This run uses the ASAP7 PDK with modified .lib files. The gates' delay, capacitance and power values were changed, so the results differ from those of the original ASAP7. The other PDK files (.lef, .gds, wire RC) are unchanged.

==> src/rtl/fb_op_sequencer.sv <==
// Row-operation engine for the baby-VGA framebuffer: clear, fill, scroll up/down.
// Shares the framebuffer write port with direct CPU writes, which always win.
module fb_op_sequencer #(
   parameter int ROWS   = 16,
   parameter int WIDTH  = 32,
   parameter int ADDR_W = 4
) (
   input  logic              clk,
   input  logic              rst_n,
   input  logic              cmd_valid,
   output logic              cmd_ready,
   input  logic [1:0]        cmd_op,
   input  logic              cmd_sync,
   input  logic [WIDTH-1:0]  cmd_data,
   input  logic              abort,
   input  logic              vblank,
   input  logic              cpu_wr_en,
   input  logic [ADDR_W-1:0] cpu_wr_addr,
   input  logic [WIDTH-1:0]  cpu_wr_data,
   output logic              fb_wr_en,
   output logic [ADDR_W-1:0] fb_wr_addr,
   output logic [WIDTH-1:0]  fb_wr_data,
   output logic [ADDR_W-1:0] fb_rd_addr,
   input  logic [WIDTH-1:0]  fb_rd_data,
   output logic              busy,
   output logic              done
);

   typedef enum logic [2:0] {IDLE, WAIT_VB, READ, WRITE, FINAL, DONE} state_t;

   localparam logic [1:0]        OP_CLEAR = 2'b00;
   localparam logic [1:0]        OP_DOWN  = 2'b11;
   localparam logic [ADDR_W-1:0] ONE      = ADDR_W'(1);
   localparam logic [ADDR_W-1:0] LAST_ROW = ADDR_W'(ROWS - 1);
   localparam logic [ADDR_W-1:0] PENULT   = ADDR_W'(ROWS - 2);

   state_t              state, state_nxt;
   logic [1:0]          op_q;
   logic [WIDTH-1:0]    data_q;
   logic [ADDR_W-1:0]   row;
   logic [WIDTH-1:0]    rd_hold;
   logic                have_rd;
   logic                accept;
   logic                seq_wr;
   logic                seq_go;
   logic [WIDTH-1:0]    seq_data;

   assign accept = cmd_valid && cmd_ready;

   always_ff @(posedge clk) begin
      if (!rst_n) state <= IDLE;
      else        state <= state_nxt;
   end

   // Scroll ends on a row compare (penultimate row up, row 1 down); the
   // following +/-1 step lands exactly on the row FINAL must write.
   always_comb begin
      state_nxt = state;
      case (state)
         IDLE: begin
            if (accept) begin
               if (cmd_sync && !vblank) state_nxt = WAIT_VB;
               else                     state_nxt = cmd_op[1] ? READ : FINAL;
            end
         end
         WAIT_VB: begin
            if (abort)       state_nxt = IDLE;
            else if (vblank) state_nxt = op_q[1] ? READ : FINAL;
         end
         READ: state_nxt = abort ? IDLE : WRITE;
         WRITE: begin
            if (abort) state_nxt = IDLE;
            else if (seq_go)
               state_nxt = (row == ((op_q == OP_DOWN) ? ONE : PENULT)) ? FINAL : READ;
         end
         FINAL: begin
            if (abort) state_nxt = IDLE;
            else if (seq_go && (op_q[1] || row == LAST_ROW)) state_nxt = DONE;
         end
         DONE:    state_nxt = IDLE;
         default: state_nxt = IDLE;
      endcase
   end

   // A stalled WRITE keeps the first-returned read data, since the read
   // port no longer points at the source row once READ is left.
   always_ff @(posedge clk) begin
      if (!rst_n) begin
         op_q    <= '0;
         data_q  <= '0;
         row     <= '0;
         rd_hold <= '0;
         have_rd <= 1'b0;
      end else begin
         if (accept) begin
            op_q   <= cmd_op;
            data_q <= cmd_data;
            row    <= (cmd_op == OP_DOWN) ? LAST_ROW : '0;
         end else if (seq_go) begin
            row <= (state == WRITE && op_q == OP_DOWN) ? row - ONE : row + ONE;
         end
         if (state == WRITE && state_nxt == WRITE) begin
            if (!have_rd) begin
               rd_hold <= fb_rd_data;
               have_rd <= 1'b1;
            end
         end else begin
            have_rd <= 1'b0;
         end
      end
   end

   always_comb begin
      cmd_ready  = (state == IDLE) && !abort;
      busy       = (state != IDLE) && (state != DONE);
      done       = (state == DONE);
      fb_rd_addr = '0;
      if (state == READ) fb_rd_addr = (op_q == OP_DOWN) ? row - ONE : row + ONE;
      seq_wr   = ((state == WRITE) || (state == FINAL)) && !abort;
      seq_go   = seq_wr && !cpu_wr_en;
      seq_data = '0;
      if (state == WRITE)        seq_data = have_rd ? rd_hold : fb_rd_data;
      else if (op_q != OP_CLEAR) seq_data = data_q;
      fb_wr_en   = cpu_wr_en || seq_wr;
      fb_wr_addr = '0;
      fb_wr_data = '0;
      if (cpu_wr_en) begin
         fb_wr_addr = cpu_wr_addr;
         fb_wr_data = cpu_wr_data;
      end else if (seq_wr) begin
         fb_wr_addr = row;
         fb_wr_data = seq_data;
      end
   end

endmodule

==> config.mk <==
export PLATFORM = asap7
export DESIGN_NAME = fb_op_sequencer
export DESIGN_NICKNAME = d
export VERILOG_FILES = /design/src/rtl/fb_op_sequencer.sv
export SDC_FILE = /design/constraint.sdc
export NUM_CORES = 1
export LEC_CHECK = 0
export ABC_AREA = 1
export BC_NLDM_LIB_FILES = /design/modified/asap7sc7p5t_AO_RVT_FF_nldm_211120.lib /design/modified/asap7sc7p5t_INVBUF_RVT_FF_nldm_220122.lib /design/modified/asap7sc7p5t_OA_RVT_FF_nldm_211120.lib /design/modified/asap7sc7p5t_SIMPLE_RVT_FF_nldm_211120.lib /design/modified/asap7sc7p5t_SEQ_RVT_FF_nldm_220123.lib
export BUFFER_PORTS_ARGS = -buffer_cell BUFx2_ASAP7_75t_R
export CAP_MARGIN = 10
export CORE_AREA = 1 1 12.7 12.9
export CORNER = BC
export DETAILED_ROUTE_END_ITERATION = 10
export DIE_AREA = 0 0 13.7 13.9
export PLACE_DENSITY_LB_ADDON = 0.05
export SLEW_MARGIN = 0
export SYNTH_ARGS = -nofsm -noshare
export SYNTH_HDL_FRONTEND = slang
export SYNTH_SLANG_ARGS = --single-unit
export TNS_END_PERCENT = 10
==> constraint.sdc <==
# times in ps, capacitances in fF
create_clock -name clk -period 368 [get_ports clk]
set_input_delay 0 -clock clk [delete_from_list [all_inputs] [get_ports clk]]
set_output_delay 0 -clock clk [all_outputs]
set_load 2 [all_outputs]
==> asap7_excerpts/config.mk <==
# From asap7/config.mk (excerpt)
# The design's config.mk overrides what is set with ?=.
export DONT_USE_CELLS          = *x1p*_ASAP7* *xp*_ASAP7*
export DONT_USE_CELLS          += SDF* ICG*
export MIN_ROUTING_LAYER       ?= M2
export MIN_CLK_ROUTING_LAYER   ?= M4
export MAX_ROUTING_LAYER       ?= M7
==> asap7_excerpts/tech.lef <==
# From asap7/lef/asap7_tech_1x_201209.lef (excerpt)
LAYER M1
  TYPE ROUTING ;
  DIRECTION VERTICAL ;
  PITCH 0.036 ;
  WIDTH 0.018 ;
END M1
LAYER M2
  TYPE ROUTING ;
  DIRECTION HORIZONTAL ;
  WIDTH 0.018 ;
  PITCH 0.045 0.036 ;
END M2
LAYER M3
  TYPE ROUTING ;
  DIRECTION VERTICAL ;
  PITCH 0.036 ;
  WIDTH 0.018 ;
END M3
LAYER M4
  TYPE ROUTING ;
  DIRECTION HORIZONTAL ;
  PITCH 0.048 ;
  WIDTH 0.024 ;
END M4
LAYER M5
  TYPE ROUTING ;
  DIRECTION VERTICAL ;
  PITCH 0.048 ;
  WIDTH 0.024 ;
END M5
LAYER M6
  TYPE ROUTING ;
  DIRECTION HORIZONTAL ;
  PITCH 0.064 ;
  WIDTH 0.032 ;
END M6
LAYER M7
  TYPE ROUTING ;
  DIRECTION VERTICAL ;
  PITCH 0.064 ;
  WIDTH 0.032 ;
  TYPE ROUTING ;
  DIRECTION VERTICAL ;
END M7
# From asap7/lef/asap7sc7p5t_28_R_1x_220121a.lef (excerpt)
SITE asap7sc7p5t
  CLASS CORE ;
  SIZE 0.054 BY 0.270 ;
END asap7sc7p5t
==> asap7_excerpts/setRC.tcl <==
# From asap7/setRC.tcl (excerpt)
# Resistance in kohm and capacitance in fF, per um of wire. Final timing uses extracted values instead.
set_layer_rc -layer M2 -resistance 4.62311E-02 -capacitance 1.84542E-01
set_layer_rc -layer M3 -resistance 3.63251E-02 -capacitance 1.53955E-01
set_layer_rc -layer M4 -resistance 2.03083E-02 -capacitance 1.89434E-01
set_layer_rc -layer M5 -resistance 1.93005E-02 -capacitance 1.71593E-01
set_layer_rc -layer M6 -resistance 1.18619E-02 -capacitance 1.76146E-01
set_layer_rc -layer M7 -resistance 1.25311E-02 -capacitance 1.47030E-01
set_wire_rc -signal -resistance 3.23151E-02 -capacitance 1.73323E-01
set_wire_rc -clock -resistance 5.13971E-02 -capacitance 1.44549E-01
==> asap7_excerpts/modified/cells.lib <==
/* modified .lib (not the original values) */
/* An excerpt, not the whole library; the values are the modified ones that the flow read. It holds,
   for a selection of cell families, the type with the most instances after synthesis of run 1. It
   also covers part of the worst setup path after layout of run 1. Delay tables are given for some
   arcs of that path, cut to the rows and columns near its slews and loads. Where several tables fit
   an arc's edges, the slowest sets its delay; tables that set no delay on this path are left out.
   Further tables are examples, with their first few index points only. All files have the units and
   conditions of the first. Everything else is left out. */
/* /design/modified/asap7sc7p5t_AO_RVT_FF_nldm_211120.lib (modified) */
library (asap7sc7p5t_AO_RVT_FF_nldm_211120) {
  delay_model : table_lookup;
  capacitive_load_unit (1,ff);
  leakage_power_unit : "1pW";
  time_unit : "1ps";
  voltage_unit : "1V";
  input_threshold_pct_fall : 50;
  input_threshold_pct_rise : 50;
  nom_voltage : 0.77;
  output_threshold_pct_fall : 50;
  output_threshold_pct_rise : 50;
  slew_lower_threshold_pct_fall : 10;
  slew_lower_threshold_pct_rise : 10;
  slew_upper_threshold_pct_fall : 90;
  slew_upper_threshold_pct_rise : 90;
  lu_table_template (delay_template_7x7_x1) {
    variable_1 : input_net_transition;
    variable_2 : total_output_net_capacitance;
  }
  cell (AO21x1_ASAP7_75t_R) {
    area : 0.08748;
    leakage_power () {
      value : 47.5688;
    }
    pin (Y) {
      direction : output;
      function : "(A1 * A2) + (B)";
      timing () {
        related_pin : "B";
        timing_sense : positive_unate;
        timing_type : combinational;
        when : "(!A1 * A2)";
        cell_rise (delay_template_7x7_x1) {
          index_1 ("40, 80, 160");
          index_2 ("0.72, 1.44");
          values ( \
            "25.0244, 28.2422", \
            "30.2881, 33.6384", \
            "36.4642, 40.1172" \
          );
        }
      }
    }
    pin (A1) {
      direction : input;
      capacitance : 0.719209;
      rise_capacitance : 0.719209;
      fall_capacitance : 0.709453;
    }
    pin (A2) {
      direction : input;
      capacitance : 0.735641;
      rise_capacitance : 0.735641;
      fall_capacitance : 0.735441;
    }
    pin (B) {
      direction : input;
      capacitance : 0.735977;
      rise_capacitance : 0.727109;
      fall_capacitance : 0.735977;
    }
  }
  cell (AO32x1_ASAP7_75t_R) {
    area : 0.11664;
    pin (Y) {
      direction : output;
      function : "(A1 * A2 * A3) + (B1 * B2)";
      timing () {
        related_pin : "A1";
        timing_sense : positive_unate;
        timing_type : combinational;
        when : "(A2 * A3 * !B1 * !B2)";
        cell_rise (delay_template_7x7_x1) {
          index_1 ("10, 20");
          index_2 ("0.72, 1.44, 2.88");
          values ( \
            "26.5442, 30.3246, 36.8213", \
            "30.6088, 34.3719, 40.8612" \
          );
        }
      }
    }
    pin (A1) {
      direction : input;
      capacitance : 0.644882;
      rise_capacitance : 0.639198;
      fall_capacitance : 0.644882;
    }
    pin (A2) {
      direction : input;
      capacitance : 0.544895;
      rise_capacitance : 0.544895;
      fall_capacitance : 0.54101;
    }
    pin (A3) {
      direction : input;
      capacitance : 0.60024;
      rise_capacitance : 0.60024;
      fall_capacitance : 0.596045;
    }
    pin (B1) {
      direction : input;
      capacitance : 0.563654;
      rise_capacitance : 0.562784;
      fall_capacitance : 0.563654;
    }
    pin (B2) {
      direction : input;
      capacitance : 0.513983;
      rise_capacitance : 0.513983;
      fall_capacitance : 0.508028;
    }
  }
}
/* /design/modified/asap7sc7p5t_INVBUF_RVT_FF_nldm_220122.lib (modified) */
library (asap7sc7p5t_INVBUF_RVT_FF_nldm_211120) {
  lu_table_template (delay_template_7x7_x1) {
    variable_1 : input_net_transition;
    variable_2 : total_output_net_capacitance;
  }
  cell (BUFx2_ASAP7_75t_R) {
    area : 0.0729;
    leakage_power () {
      value : 61.7548;
    }
    pin (Y) {
      direction : output;
      function : "A";
      timing () {
        related_pin : "A";
        timing_sense : positive_unate;
        timing_type : combinational;
        cell_rise (delay_template_7x7_x1) {
          index_1 ("10, 20");
          index_2 ("1.44, 2.88");
          values ( \
            "20.5562, 23.8551", \
            "24.464, 27.7423" \
          );
        }
      }
    }
    pin (A) {
      direction : input;
      capacitance : 0.69245;
      rise_capacitance : 0.69245;
      fall_capacitance : 0.692047;
    }
  }
  cell (INVx1_ASAP7_75t_R) {
    area : 0.04374;
    leakage_power () {
      value : 25.4406;
    }
    pin (Y) {
      direction : output;
      function : "!A";
    }
    pin (A) {
      direction : input;
      capacitance : 0.916179;
      rise_capacitance : 0.916129;
      fall_capacitance : 0.916179;
    }
  }
  cell (INVx2_ASAP7_75t_R) {
    area : 0.05832;
    pin (Y) {
      direction : output;
      function : "!A";
      timing () {
        related_pin : "A";
        timing_sense : negative_unate;
        timing_type : combinational;
        cell_rise (delay_template_7x7_x1) {
          index_1 ("20, 40");
          index_2 ("1.44, 2.88, 5.76");
          values ( \
            "13.2969, 18.1333, 25.5006", \
            "17.6746, 24.0713, 34.0678" \
          );
        }
      }
    }
    pin (A) {
      direction : input;
      capacitance : 1.7694;
      rise_capacitance : 1.76812;
      fall_capacitance : 1.7694;
    }
  }
}
/* /design/modified/asap7sc7p5t_OA_RVT_FF_nldm_211120.lib (modified) */
library (asap7sc7p5t_OA_RVT_FF_nldm_211120) {
  lu_table_template (delay_template_7x7_x1) {
    variable_1 : input_net_transition;
    variable_2 : total_output_net_capacitance;
  }
  cell (OAI21x1_ASAP7_75t_R) {
    area : 0.11664;
    leakage_power () {
      value : 72.3439;
    }
    pin (Y) {
      direction : output;
      function : "(!A1 * !A2) + (!B)";
      timing () {
        related_pin : "A1";
        timing_sense : negative_unate;
        timing_type : combinational;
        cell_rise (delay_template_7x7_x1) {
          index_1 ("5, 10, 20");
          index_2 ("0.72, 1.44");
          values ( \
            "9.07268, 11.3526", \
            "10.8641, 13.1083", \
            "13.8539, 16.6297" \
          );
        }
      }
    }
    pin (A1) {
      direction : input;
      capacitance : 1.21443;
      rise_capacitance : 1.21443;
      fall_capacitance : 1.20042;
    }
    pin (A2) {
      direction : input;
      capacitance : 1.05734;
      rise_capacitance : 1.05606;
      fall_capacitance : 1.05734;
    }
    pin (B) {
      direction : input;
      capacitance : 1.35131;
      rise_capacitance : 1.3507;
      fall_capacitance : 1.35131;
    }
  }
}
/* /design/modified/asap7sc7p5t_SIMPLE_RVT_FF_nldm_211120.lib (modified) */
library (asap7sc7p5t_SIMPLE_RVT_FF_nldm_250407) {
  lu_table_template (delay_template_7x7) {
    variable_1 : input_net_transition;
    variable_2 : total_output_net_capacitance;
  }
  power_lut_template (power_template_7x7) {
    variable_1 : input_transition_time;
    variable_2 : total_output_net_capacitance;
  }
  cell (AND2x2_ASAP7_75t_R) {
    area : 0.08748;
    cell_leakage_power : 65.8004;
    leakage_power () {
      value : 65.8004;
    }
    pin (Y) {
      direction : output;
      function : "(A * B)";
    }
    pin (A) {
      direction : input;
      capacitance : 0.63339;
      rise_capacitance : 0.63339;
      fall_capacitance : 0.620744;
    }
    pin (B) {
      direction : input;
      capacitance : 0.646252;
      rise_capacitance : 0.645276;
      fall_capacitance : 0.646252;
    }
  }
  cell (AND3x2_ASAP7_75t_R) {
    area : 0.10206;
    pin (Y) {
      direction : output;
      function : "(A * B * C)";
      timing () {
        related_pin : "B";
        timing_sense : positive_unate;
        timing_type : combinational;
        cell_rise (delay_template_7x7) {
          index_1 ("20, 40, 80");
          index_2 ("2.88, 5.76, 11.52, 23.04");
          values ( \
            "29.2941, 34.6726, 44.0287, 61.3818", \
            "33.0369, 38.5208, 47.9603, 65.3786", \
            "38.5363, 44.09, 53.597, 71.1742" \
          );
        }
      }
    }
    pin (A) {
      direction : input;
      capacitance : 0.732621;
      rise_capacitance : 0.731657;
      fall_capacitance : 0.732621;
    }
    pin (B) {
      direction : input;
      capacitance : 0.685815;
      rise_capacitance : 0.685815;
      fall_capacitance : 0.673512;
    }
    pin (C) {
      direction : input;
      capacitance : 0.72298;
      rise_capacitance : 0.72298;
      fall_capacitance : 0.709717;
    }
  }
  cell (NAND2x1_ASAP7_75t_R) {
    area : 0.08748;
    cell_leakage_power : 65.7205;
    leakage_power () {
      value : 65.7205;
    }
    pin (Y) {
      direction : output;
      function : "(!A) + (!B)";
      timing () {
        related_pin : "A";
        timing_sense : negative_unate;
        timing_type : combinational;
        cell_rise (delay_template_7x7) {
          index_1 ("5, 10");
          index_2 ("0.72, 1.44, 2.88");
          values ( \
            "7.91004, 9.95234, 13.9223", \
            "9.58186, 11.6364, 15.6333" \
          );
        }
      }
      internal_power () {
        related_pin : "B";
        rise_power (power_template_7x7) {
          index_1 ("5, 10, 20");
          index_2 ("0.72, 1.44");
          values ( \
            "0.3082, 0.336963", \
            "0.281097, 0.306051", \
            "0.271515, 0.286444" \
          );
        }
      }
    }
    pin (A) {
      direction : input;
      capacitance : 1.35951;
      rise_capacitance : 1.35951;
      fall_capacitance : 1.31709;
    }
    pin (B) {
      direction : input;
      capacitance : 1.36149;
      rise_capacitance : 1.35946;
      fall_capacitance : 1.36149;
    }
  }
  cell (NOR2x2_ASAP7_75t_R) {
    area : 0.1458;
    cell_leakage_power : 103.676;
    leakage_power () {
      value : 103.676;
    }
    pin (Y) {
      direction : output;
      function : "(!A * !B)";
      timing () {
        related_pin : "A";
        timing_sense : negative_unate;
        timing_type : combinational;
        cell_rise (delay_template_7x7) {
          index_1 ("5, 10");
          index_2 ("1.44, 2.88, 5.76");
          values ( \
            "9.83477, 12.6114, 18.033", \
            "11.5654, 14.4386, 19.8932" \
          );
        }
      }
      internal_power () {
        related_pin : "B";
        rise_power (power_template_7x7) {
          index_1 ("5, 10");
          index_2 ("1.44, 2.88, 5.76");
          values ( \
            "2.0588, 2.10448, 2.13939", \
            "2.00765, 2.05139, 2.09524" \
          );
        }
      }
    }
    pin (A) {
      direction : input;
      capacitance : 2.27697;
      rise_capacitance : 2.20188;
      fall_capacitance : 2.27697;
    }
    pin (B) {
      direction : input;
      capacitance : 2.40471;
      rise_capacitance : 2.40471;
      fall_capacitance : 2.40015;
    }
  }
  cell (OR2x2_ASAP7_75t_R) {
    area : 0.08748;
    cell_leakage_power : 79.0313;
    leakage_power () {
      value : 79.0313;
    }
    pin (Y) {
      direction : output;
      function : "(A) + (B)";
      timing () {
        related_pin : "A";
        timing_sense : positive_unate;
        timing_type : combinational;
        cell_rise (delay_template_7x7) {
          index_1 ("5, 10");
          index_2 ("1.44, 2.88");
          values ( \
            "22.4254, 26.1232", \
            "24.8757, 28.564" \
          );
        }
      }
    }
    pin (A) {
      direction : input;
      capacitance : 0.671719;
      rise_capacitance : 0.656968;
      fall_capacitance : 0.671719;
    }
    pin (B) {
      direction : input;
      capacitance : 0.669289;
      rise_capacitance : 0.669289;
      fall_capacitance : 0.668621;
    }
  }
  cell (XOR2x2_ASAP7_75t_R) {
    area : 0.16038;
    cell_leakage_power : 162.452;
    leakage_power () {
      value : 162.452;
    }
    pin (Y) {
      direction : output;
      function : "(A * !B) + (!A * B)";
      timing () {
        related_pin : "A";
        timing_sense : non_unate;
        timing_type : combinational;
        cell_rise (delay_template_7x7) {
          index_1 ("5, 10");
          index_2 ("1.44, 2.88");
          values ( \
            "45.5335, 50.6295", \
            "48.4259, 53.53" \
          );
        }
      }
    }
    pin (A) {
      direction : input;
      capacitance : 0.975909;
      rise_capacitance : 0.900345;
      fall_capacitance : 0.975909;
    }
    pin (B) {
      direction : input;
      capacitance : 1.06011;
      rise_capacitance : 1.06011;
      fall_capacitance : 1.0537;
    }
  }
}
/* /design/modified/asap7sc7p5t_SEQ_RVT_FF_nldm_220123.lib (modified) */
library (asap7sc7p5t_SEQ_RVT_FF_nldm_220123) {
  lu_table_template (delay_template_7x7) {
    variable_1 : input_net_transition;
    variable_2 : total_output_net_capacitance;
  }
  power_lut_template (passive_power_template_7x1) {
    variable_1 : input_transition_time;
  }
  cell (DFFHQNx1_ASAP7_75t_R) {
    area : 0.2916;
    leakage_power () {
      value : 138.642;
    }
    pin (QN) {
      direction : output;
      function : "IQN";
    }
    pin (CLK) {
      direction : input;
      capacitance : 0.595091;
      rise_capacitance : 0.589892;
      fall_capacitance : 0.595091;
      internal_power () {
        when : "(!D * !QN)";
        fall_power (passive_power_template_7x1) {
          index_1 ("5, 10, 20");
          values ( \
            "0.963518, 0.955741, 0.948819" \
          );
        }
      }
    }
    pin (D) {
      direction : input;
      capacitance : 0.708339;
      rise_capacitance : 0.708339;
      fall_capacitance : 0.705952;
    }
    ff (IQN,IQNN) {
      clocked_on : "CLK";
      next_state : "!D";
    }
  }
  cell (DFFHQNx2_ASAP7_75t_R) {
    area : 0.30618;
    pin (QN) {
      direction : output;
      function : "IQN";
      timing () {
        related_pin : "CLK";
        timing_sense : non_unate;
        timing_type : rising_edge;
        cell_fall (delay_template_7x7) {
          index_1 ("20, 40");
          index_2 ("5.76, 11.52");
          values ( \
            "56.4378, 66.5227", \
            "60.5042, 70.5873" \
          );
        }
      }
    }
    pin (CLK) {
      direction : input;
      capacitance : 0.595033;
      rise_capacitance : 0.589853;
      fall_capacitance : 0.595033;
    }
    pin (D) {
      direction : input;
      capacitance : 0.70857;
      rise_capacitance : 0.70857;
      fall_capacitance : 0.706152;
    }
    ff (IQN,IQNN) {
      clocked_on : "CLK";
      next_state : "!D";
    }
  }
}
Results with the modified .lib:
Use of the excerpt's cells after synthesis of run 1:

Cells by type
* NAND2x1: count 114, total area 9.973 µm²
* INVx1: count 85, total area 3.718 µm²
* DFFHQNx1: count 74, total area 21.578 µm²
* BUFx2: count 41, total area 2.989 µm²
* OAI21x1: count 39, total area 4.549 µm²
* AO21x1: count 38, total area 3.324 µm²
* AND2x2: count 34, total area 2.974 µm²
* NOR2x2: count 32, total area 4.666 µm²
* AO32x1: count 32, total area 3.732 µm²
* XOR2x2: count 5, total area 0.802 µm²
* AND3x2: count 1, total area 0.102 µm²
* OR2x2: count 1, total area 0.087 µm²
* types not in the excerpt (16): count 126, total area 14.901 µm²
* total: count 622, total area 73.396 µm²

Cell delays on the worst setup path of the routed design of run 1:

Loads are pin plus wire capacitance. Wire resistance can move a delay away from a plain table lookup.

* kind: register to output
* launch clock arrival: 72.4 ps

Arcs
* DFFHQNx2: pins CLK->QN, edges rise->fall, wire delay to the input 0.0 ps, input transition 27.2 ps, load 8.66 fF, arc delay 62.2 ps
* INVx2: pins A->Y, edges fall->rise, wire delay to the input 1.6 ps, input transition 39.8 ps, load 5.00 fF, arc delay 31.0 ps
* AND3x2: pins B->Y, edges rise->rise, wire delay to the input 0.6 ps, input transition 40.7 ps, load 8.32 fF, arc delay 42.0 ps
* BUFx10: pins A->Y, edges rise->rise, wire delay to the input 2.2 ps, input transition 36.9 ps, load 46.91 fF, arc delay 45.4 ps
* AO21x1: pins B->Y, edges rise->rise, wire delay to the input 14.5 ps, input transition 71.0 ps, load 0.97 fF, arc delay 30.2 ps
* AO32x1: pins A1->Y, edges rise->rise, wire delay to the input 0.1 ps, input transition 14.5 ps, load 0.83 fF, arc delay 28.9 ps
* BUFx2: pins A->Y, edges rise->rise, wire delay to the input 0.1 ps, input transition 18.5 ps, load 2.21 fF, arc delay 25.6 ps

* arrival time: 357.0 ps
* data required time: 368.0 ps
* setup slack: 11.0 ps

Results with the modified .lib:
==> flow_summary_export.csv, run 1 <==
group,metric,value,unit
status,status,"finished clean",
layout,antennaDiodeCount,0,
pwr,power_frac_comb,0.270,
sta,skew,4.89,ps
cts,clk_latency,73,ps
synthesis,yosysSeqAreaShare,0.294,
placement,routabilityCongestion,0.561,
sta,slew_headroom,0.620,
sta,final_hold_viol_count,0,
pwr,p_int,696,µW
cts,clockBufferDepth,2,
setup_path,cp_max_fo,40,
setup_path,critPathBufInv,3,
global_route,track_usage,0.111,
setup_path,crit_required,368,ps
cts,clockRootBuffer,"BUFx4",
sta,max_clock_freq,2800,MHz
placement,hpwlAfterDp,1.20,mm
synthesis,ys_types,28,
routing,viasPerCell,6.46,
synthesis,synthesis.nets,731,
sta,final.min_clock_period,357,ps
routing,wire_per_inst,1.74,µm
setup_path,reg2reg_slack,32,ps
floorplanning,io_pins,153,
cts,cts.clk_slew.worst_paths,28,ps
pwr,leakagePower,48.8,nW
layout,finalNetCount,1001,
routing,ant_nets,0,
placement,io_buffers,152,
pwr,p_sw,236,µW
cts,cts_tree,"done",
pwr,power_frac_seq,0.468,
layout,drive_gt1_frac,0.551,
sta,setup_viol,0,
global_route,grt_overflow,0,
pwr,finalPower,932,µW
cts,cts_sinks,74,
layout,area_growth,31.1,%
sta,fin_crit_sh,0.970,
synthesis,netlist_area,73.4,µm²
sta,worstMarginPinSlew,122,ps
layout,final_common_cell,"BUFx2",
pwr,netSwitchingFraction,0.253,
cts,cts_setup_buffers,0,
setup_path,critPathTopFamily,"buffers and inverters",
synthesis,avgSynthCellArea,0.118,µm²
global_route,grt_max_degree,43,
routing,num_vias,6353,
floorplanning,chipWidth,13.7,µm
global_route,grt_pass1_wl,2.80,mm
setup_path,path_cells,"INVx2, AND3x2, BUFx10, AO21x1, AO32x1, BUFx2",
synthesis,ys_warn_count,1,
sta,rsz0062_at_grt,"false",
global_route,grt_pass1_vias,6371,
layout,num-fill-cells,753,
worst_hold_path,hp-class,"in -> reg",
setup_path,startpoint_type,"flip-flop",
sta,slew_violations,0,
pwr,peakVddDrop,3580,µV
routing,drt_iter0_drc,145,
pwr,p_clk_frac,0.262,
routing,finalWirelength,1.72,mm
setup_path,cp_slowest_cell,"DFFHQNx2",
cts,cts-htree-levels,3,
setup_path,worstSetupPathType,"reg -> out",
flow_run,max-cap-violations,0,
cts,numCtsBuffers,9,
sta,tns,0,ps
floorplanning,core,135,µm²
layout,most-common-layout-cells,"BUFx2 (298), NAND2x1 (113), INVx1 (83)",
pwr,cellPowerDensity,9680,mW/mm²
synthesis,synth_cells,622,
synthesis,ys_seq_elements,74,
routing,dr.pass1.iters,4,
floorplanning,rows,43,
floorplanning,start_util,0.542,
setup_path,cpPeakStageDelay,62,ps
routing,remaining_drc_errors,0,
setup_path,critPathCaptureType,"output pin",
setup_path,cp.arrival,357,ps
floorplanning,die_h,13.9,µm
floorplanning,die_area,190,µm²
==> worst paths after layout <==
check	from	to	depth (start not counted)
min reg2reg	rd_hold[25]	rd_hold[25]	2
min	fb_rd_data[18]	rd_hold[18]	7
max reg2reg	row[0]	rd_hold[20]	10
max	state[0]	fb_wr_data[20]	6
==> synth_stat cells (all sizes together) <==
cell	count	area [µm²]
NAND2	115	10.1
INV	86	3.81
DFFHQN	74	21.6
BUF	51	4.91
AND2	42	4.14
NOR2	39	5.28
OAI21	39	4.55
AO21	38	3.32
OA211	38	4.43
OA21	38	3.88
AO32	32	3.73
AND3	9	0.802
XOR2	5	0.802
AO22	4	0.525
AOI21	4	0.467
AND4	3	0.306
NAND3	2	0.321
AND5	1	0.117
OA31	1	0.219
OR2	1	0.0875
==> flip-flops by register name (all words and copies together) (netlist names) <==
| register | cells |
|---|---|
| data_q | 32 |
| rd_hold | 32 |
| row | 4 |
| state | 3 |
| op_q | 2 |
| have_rd | 1 |
==> stage by stage <==
step / utilization / setup slack [ps] / std cells / area (µm²) / hold WS, ps
floorplan: - / 70.1 / 622 / 73.4 / 14.9
global placement: 0.619 / 32.2 / 823 / 83.8 / 31.3
detailed placement: 0.619 / 24.4 / 823 / 83.8 / 31.4
CTS: 0.710 / 0.0300 / 983 / 96.1 / 3.38
global route: 0.711 / 0.634 / 983 / 96.2 / 3.42
finish: 0.711 / 11.0 / 983 / 96.2 / 5.93
==> cell families after synthesis <==
family | share of synthesized area
xor gates and xnor gates | 0.0109
buffers and inverters | 0.119
and+or+nand+nor | 0.288
DFF | 0.294
AOI/OAI and AO/OA | 0.288
==> power by group through the flow <==
stage | combinational [mW] | sequential, mW | clock [mW]
2_1_floorplan | 0.156 | 0.448 | 0
3_3_place_gp | 0.206 | 0.451 | 0
3_5_place_dp | 0.207 | 0.451 | 0
4_1_cts | 0.250 | 0.436 | 0.246
5_1_grt | 0.261 | 0.437 | 0.256
6_report | 0.251 | 0.436 | 0.244
==> layout make-up <==
class / instances / area, µm² / area share
repair buffers: 310 / 23.3 / 0.242
inverters: 86 / 3.83 / 0.0398
well taps: 86 / 2.51 / 0.0261
clock inverters: 2 / 0.117 / 0.00121
multi-input cells: 411 / 43.2 / 0.449
clock buffers: 14 / 1.59 / 0.0165
flip-flops and latches: 74 / 21.6 / 0.225
==> metal layers <==
metal | wire length (µm) | track usage | up-vias | share of wire
M1 | - | - | 2593 | -
M2 | 642 | 0.236 | 3274 | 0.37
M3 | 818 | 0.223 | 379 | 0.48
M4 | 155 | 0.0369 | 107 | 0.090
M5 | 99 | 0.0469 | 0 | 0.058
M6 | 0 | 0 | 0 | 0
M7 | 0 | 0 | - | 0
==> worst register-to-register path, delay by kind of cell, from the launching register on <==
kind | cells | stage delay [ps]
AND/OR/NAND/NOR | 4 | 97
AO/OA/AOI/OAI | 4 | 89
buffers and inverters | 2 | 72
flip-flops | 1 | 67
==> repair_timing <==
action,4_1_cts,5_1_grt
resized for setup,4,5
setup endpoints to repair,32,32
cloned,0,0
endpoints found under the hold margin,73,0
hold buffers,144,0
Power figures use the tool's default switching activity.
==> run 2, diff against run 1 <==
- CAP_MARGIN: 10 -> unset
- CTS_BUF_LIST: unset -> BUFx4_ASAP7_75t_R
- PLACE_DENSITY: unset -> 0.82
- PLACE_DENSITY_LB_ADDON: 0.05 -> unset
Results with the modified .lib:
==> flow_summary_export.csv, run 2 (same netlist as run 1, synthesis figures left out) <==
group,metric,value,unit
global_route,grt_pass1_wl,2.95,mm
routing,num_vias,6550,
setup_path,cpPeakStageDelay,63,ps
setup_path,reg2reg_from,"state[0]",
worst_hold_path,hp-class,"in -> reg",
floorplanning,die_h,13.9,µm
layout,finalNetCount,997,
cts,clk_latency,72,ps
floorplanning,die_area,190,µm²
floorplanning,chipWidth,13.7,µm
cts,clockBufferDepth,2,
setup_path,r2r_end,"rd_hold[24]",
flow_run,max-cap-violations,0,
routing,wire_per_inst,1.88,µm
cts,numCtsBuffers,9,
sta,max_clock_freq,2790,MHz
cts,cts.clk_slew.worst_paths,28,ps
routing,viasPerCell,6.69,
global_route,grt_max_degree,41,
floorplanning,rows,43,
pwr,peakVddDrop,3640,µV
sta,tns,0,ps
setup_path,cp_max_fo,25,
setup_path,reg2reg_depth,9,
pwr,leakagePower,48.4,nW
placement,hpwlAfterDp,1.26,mm
placement,io_buffers,152,
sta,rsz0062_at_grt,"false",
routing,remaining_drc_errors,0,
cts,cts-htree-levels,3,
routing,dr.pass1.iters,4,
status,status,"finished clean",
routing,finalWirelength,1.84,mm
sta,setup_viol,0,
setup_path,critPathTopFamily,"buffers and inverters",
pwr,finalPower,901,µW
global_route,track_usage,0.117,
floorplanning,core,135,µm²
layout,largest_registers,"data_q x32, rd_hold x32, row x4",
routing,drt_iter0_drc,104,
setup_path,worstSetupPathDepth,6,
routing,ant_nets,0,
setup_path,crit_required,368,ps
floorplanning,start_util,0.542,
pwr,cellPowerDensity,9420,mW/mm²
layout,fin_util,0.706,
setup_path,critPathCaptureType,"output pin",
sta,slew_headroom,0.387,
global_route,grt_pass1_vias,6330,
cts,clockRootBuffer,"BUFx4",
placement,routabilityCongestion,0.590,
setup_path,path_cells,"INVx1, AND3x2, BUFx4f, AO21x1, AO32x1, BUFx2",
setup_path,cp-startpoint,"state[1]",
placement,place_inst,821,
setup_path,reg2reg_slack,35,ps
setup_path,startpoint_type,"flip-flop",
sta,fin_crit_sh,0.972,
layout,most-common-layout-cells,"BUFx2 (294), NAND2x1 (113), INVx1 (83)",
floorplanning,io_pins,153,
layout,antennaDiodeCount,0,
cts,cts_tree,"done",
layout,final_cells,979,
setup_path,critPathBufInv,3,
sta,slew_violations,0,
sta,final_hold_viol_count,0,
setup_path,cp.arrival,358,ps
cts,cts_sinks,74,
sta,worstMarginPinSlew,196,ps
layout,final_common_cell,"BUFx2",
setup_path,cp_slowest_cell,"DFFHQNx2",
cts,cts_setup_buffers,0,
sta,final.min_clock_period,358,ps
layout,fin_area,95.6,µm²
layout,drive_gt1_frac,0.549,
setup_path,worstSetupPathType,"reg -> out",
setup_path,endpoint,"fb_wr_data[22]",
placement,place_area,83.6,µm²
sta,skew,4.73,ps
layout,area_growth,30.2,%
global_route,grt_overflow,0,
-- run 2: tightest hold or removal path: stages --
cell and delay [ps]:
BUFx2 15, BUFx2 43, OA21x2 29
-- run 2: final cells by class --
cell class	instances	area, µm²
well taps	86	2.51
repair buffers	306	23.0
multi-input cells	411	43.2
clock inverters	6	0.379
flip-flops and latches	74	21.6
fillers	660	39.8
inverters	86	3.83
clock buffers	10	1.02
-- run 2: worst min-delay path by stage --
stage / cells past startpoint / start / to / slack [ps]
floorplan: 1 / cmd_data[0] / data_q[0] / 15
global placement: 2 / cmd_data[9] / data_q[9] / 32
detailed placement: 2 / cmd_data[27] / data_q[27] / 31
CTS: 5 / cmd_op[1] / op_q[1] / 0.6
global route: 5 / cmd_op[1] / op_q[1] / 0.006
finish: 3 / rst_n / state[2] / 2
-- run 2: repair_timing --
item	4_1_cts	5_1_grt
hold buffers	142	0
gates resized for setup	6	4
pin swaps	0	0
setup endpoints to repair	32	31
endpoints found under the hold margin	74	0
gates cloned	0	0
-- run 2: report_power, final --
part / internal (mW) / total, mW / switching (mW) / leakage, nW
registers: 0.421 / 0.437 / 0.0158 / 11.3
logic: 0.149 / 0.252 / 0.103 / 36.3
clock network: 0.0865 / 0.212 / 0.125 / 0.718
total: 0.656 / 0.901 / 0.244 / 48.4
-- run 2: stage by stage --
step / hold WS (ps) / worst slack [ps]
2_1_floorplan: 14.9 / 70.1
3_3_place_gp: 31.5 / 47.0
3_5_place_dp: 31.5 / 36.7
4_1_cts: 0.601 / 4.13
5_1_grt: 0.00642 / 1.63
6_report: 2.41 / 10.2
-- run 2: metal layers --
metal  wire length (µm)  up-vias  part of all wire  GRT usage
M7                    0        -                 0          0
M6                    0        0                 0          0
M3                  881      469              0.48      0.236
M2                  653     3362              0.35      0.252
M5                  125        0             0.068     0.0545
M1                    -     2585                 -          -
M4                  179      134             0.097     0.0306
==> run 3, diff against run 2 <==
- CORE_AREA: 1 1 12.7 12.9 -> 1 1 17.5 9.5
- DIE_AREA: 0 0 13.7 13.9 -> 0 0 18.5 10.5
Results with the modified .lib:
==> flow_summary_export.csv, run 3 (same netlist as run 1, synthesis figures left out) <==
group,metric,value,unit
routing,remaining_drc_errors,0,
routing,dr.pass1.iters,4,
worst_hold_path,min-delay-start,"cmd_op[1]",
layout,final-seq-area,21.6,µm²
floorplanning,core,138,µm²
setup_path,cp_max_fo,21,
flow_run,max-cap-violations,0,
floorplanning,start_util,0.532,
pwr,finalPower,921,µW
status,status,"finished clean",
cts,numCtsBuffers,9,
layout,num-fill-cells,686,
setup_path,crit_required,368,ps
cts,clockBufferDepth,2,
setup_path,startpoint_type,"flip-flop",
sta,skew,5.61,ps
layout,area_growth,29.8,%
layout,largest_registers,"data_q x32, rd_hold x32, row x4",
cts,cts_sinks,74,
routing,num_vias,6595,
sta,fin_crit_sh,0.968,
floorplanning,die_h,10.5,µm
setup_path,reg2reg_slack,32,ps
placement,io_buffers,152,
setup_path,cp.arrival,356,ps
layout,multi_input_area,43.3,µm²
cts,cts_tree,"done",
cts,clockRootBuffer,"BUFx4",
layout,most-common-layout-cells,"BUFx2 (295), NAND2x1 (113), INVx1 (83)",
cts,cts.clk_slew.worst_paths,32,ps
pwr,cellPowerDensity,9660,mW/mm²
placement,hpwlAfterDp,1.32,mm
pwr,leakagePower,48.7,nW
pwr,power_frac_comb,0.275,
placement,routabilityCongestion,0.583,
sta,slew_violations,0,
cts,clk_latency,75,ps
sta,max_clock_freq,2810,MHz
pwr,netSwitchingFraction,0.286,
floorplanning,die_area,194,µm²
global_route,grt_overflow,0,
sta,final_hold_viol_count,0,
cts,cts_setup_buffers,0,
setup_path,critPathCaptureType,"output pin",
global_route,grt_pass1_vias,6430,
setup_path,r2r_end,"rd_hold[11]",
pwr,p_clk_frac,0.251,
sta,worstMarginPinSlew,201,ps
global_route,grt_pass1_wl,2.98,mm
sta,tns,0,ps
pwr,p_sw,264,µW
floorplanning,chipWidth,18.5,µm
floorplanning,rows,31,
layout,final_common_cell,"BUFx2",
pwr,power_frac_seq,0.474,
pwr,peakVddDrop,3980,µV
sta,setup_viol,0,
routing,ant_nets,0,
routing,wire_per_inst,1.99,µm
worst_hold_path,hold-path-endpoint,"op_q[1]",
worst_hold_path,hold_path_depth,5,
sta,final.min_clock_period,356,ps
routing,viasPerCell,6.90,
worst_hold_path,hp-class,"in -> reg",
setup_path,worstSetupPathType,"reg -> out",
routing,finalWirelength,1.90,mm
setup_path,reg2reg_from,"row[0]",
global_route,grt_max_degree,41,
layout,drive_gt1_frac,0.549,
sta,slew_headroom,0.371,
routing,drt_iter0_drc,193,
sta,rsz0062_at_grt,"false",
layout,antennaDiodeCount,0,
setup_path,reg2reg_depth,9,
pwr,p_int,657,µW
cts,cts-htree-levels,3,
floorplanning,io_pins,153,
layout,finalNetCount,998,
global_route,track_usage,0.118,
-- run 3: repair_timing --
action,CTS,global route
hold buffers,143,0
resized for setup,7,5
endpoints found under the hold margin,73,0
endpoints found under the setup margin,32,30
-- run 3: per-stage QoR --
stage | std cells | cell area [µm²] | setup slack, ps | utilization | hold slack, ps
after CTS | 956 | 95.1 | 1.76 | 0.690 | 0.834
after floorplan | 622 | 73.4 | 70.1 | - | 14.9
after global placement | 797 | 82.9 | 44.3 | 0.601 | 31.4
final | 956 | 95.3 | 11.7 | 0.691 | 2.54
after detailed placement | 797 | 82.9 | 36.0 | 0.601 | 31.6
after global routing | 956 | 95.3 | 1.46 | 0.691 | 1.21
-- run 3: how the worst max path moves through the flow --
stage / start / endpoint / slack [ps] / cells past startpoint
after CTS: state[0] / fb_wr_data[13] / 2 / 6
after global routing: state[2] / fb_wr_data[13] / 1 / 7
after global placement: state[2] / row[3] / 44 / 8
final: state[2] / fb_wr_data[13] / 12 / 7
after detailed placement: state[2] / rd_hold[12] / 36 / 9
after floorplan: state[1] / rd_hold[15] / 70 / 12
-- run 3: power by group through the flow --
stage          clock [mW]  sequential, mW  combinational (mW)
6_report            0.231           0.437               0.253
5_1_grt             0.241           0.438               0.261
3_5_place_dp            0           0.452               0.207
3_3_place_gp            0           0.451               0.205
2_1_floorplan           0           0.448               0.156
4_1_cts             0.231           0.436               0.250
-- run 3: layout make-up --
cell class,count,share of cell area
sequential,74,0.227
timing repair buffer,307,0.243
clock buffer,9,0.00964
tap,62,0.0190
inverter,86,0.0402
clock inverter,7,0.00627
multi-input combinational,411,0.455
-- run 3: critical path: stages, from the launching register on --
cell	delay [ps]
DFFHQNx2	67
INVx2	25
NAND2x1	16
AND3x1	33
AND2x4	31
BUFx4f	40
AO32x1	36
BUFx2	27
-- run 3: routing by layer --
layer	global-route usage	wire length, µm	up-vias
M1	-	-	2587
M2	0.260	654	3414
M3	0.231	882	510
M4	0.0554	298	84
M5	0.0283	62	0
M6	0	0	0
M7	0	0	-
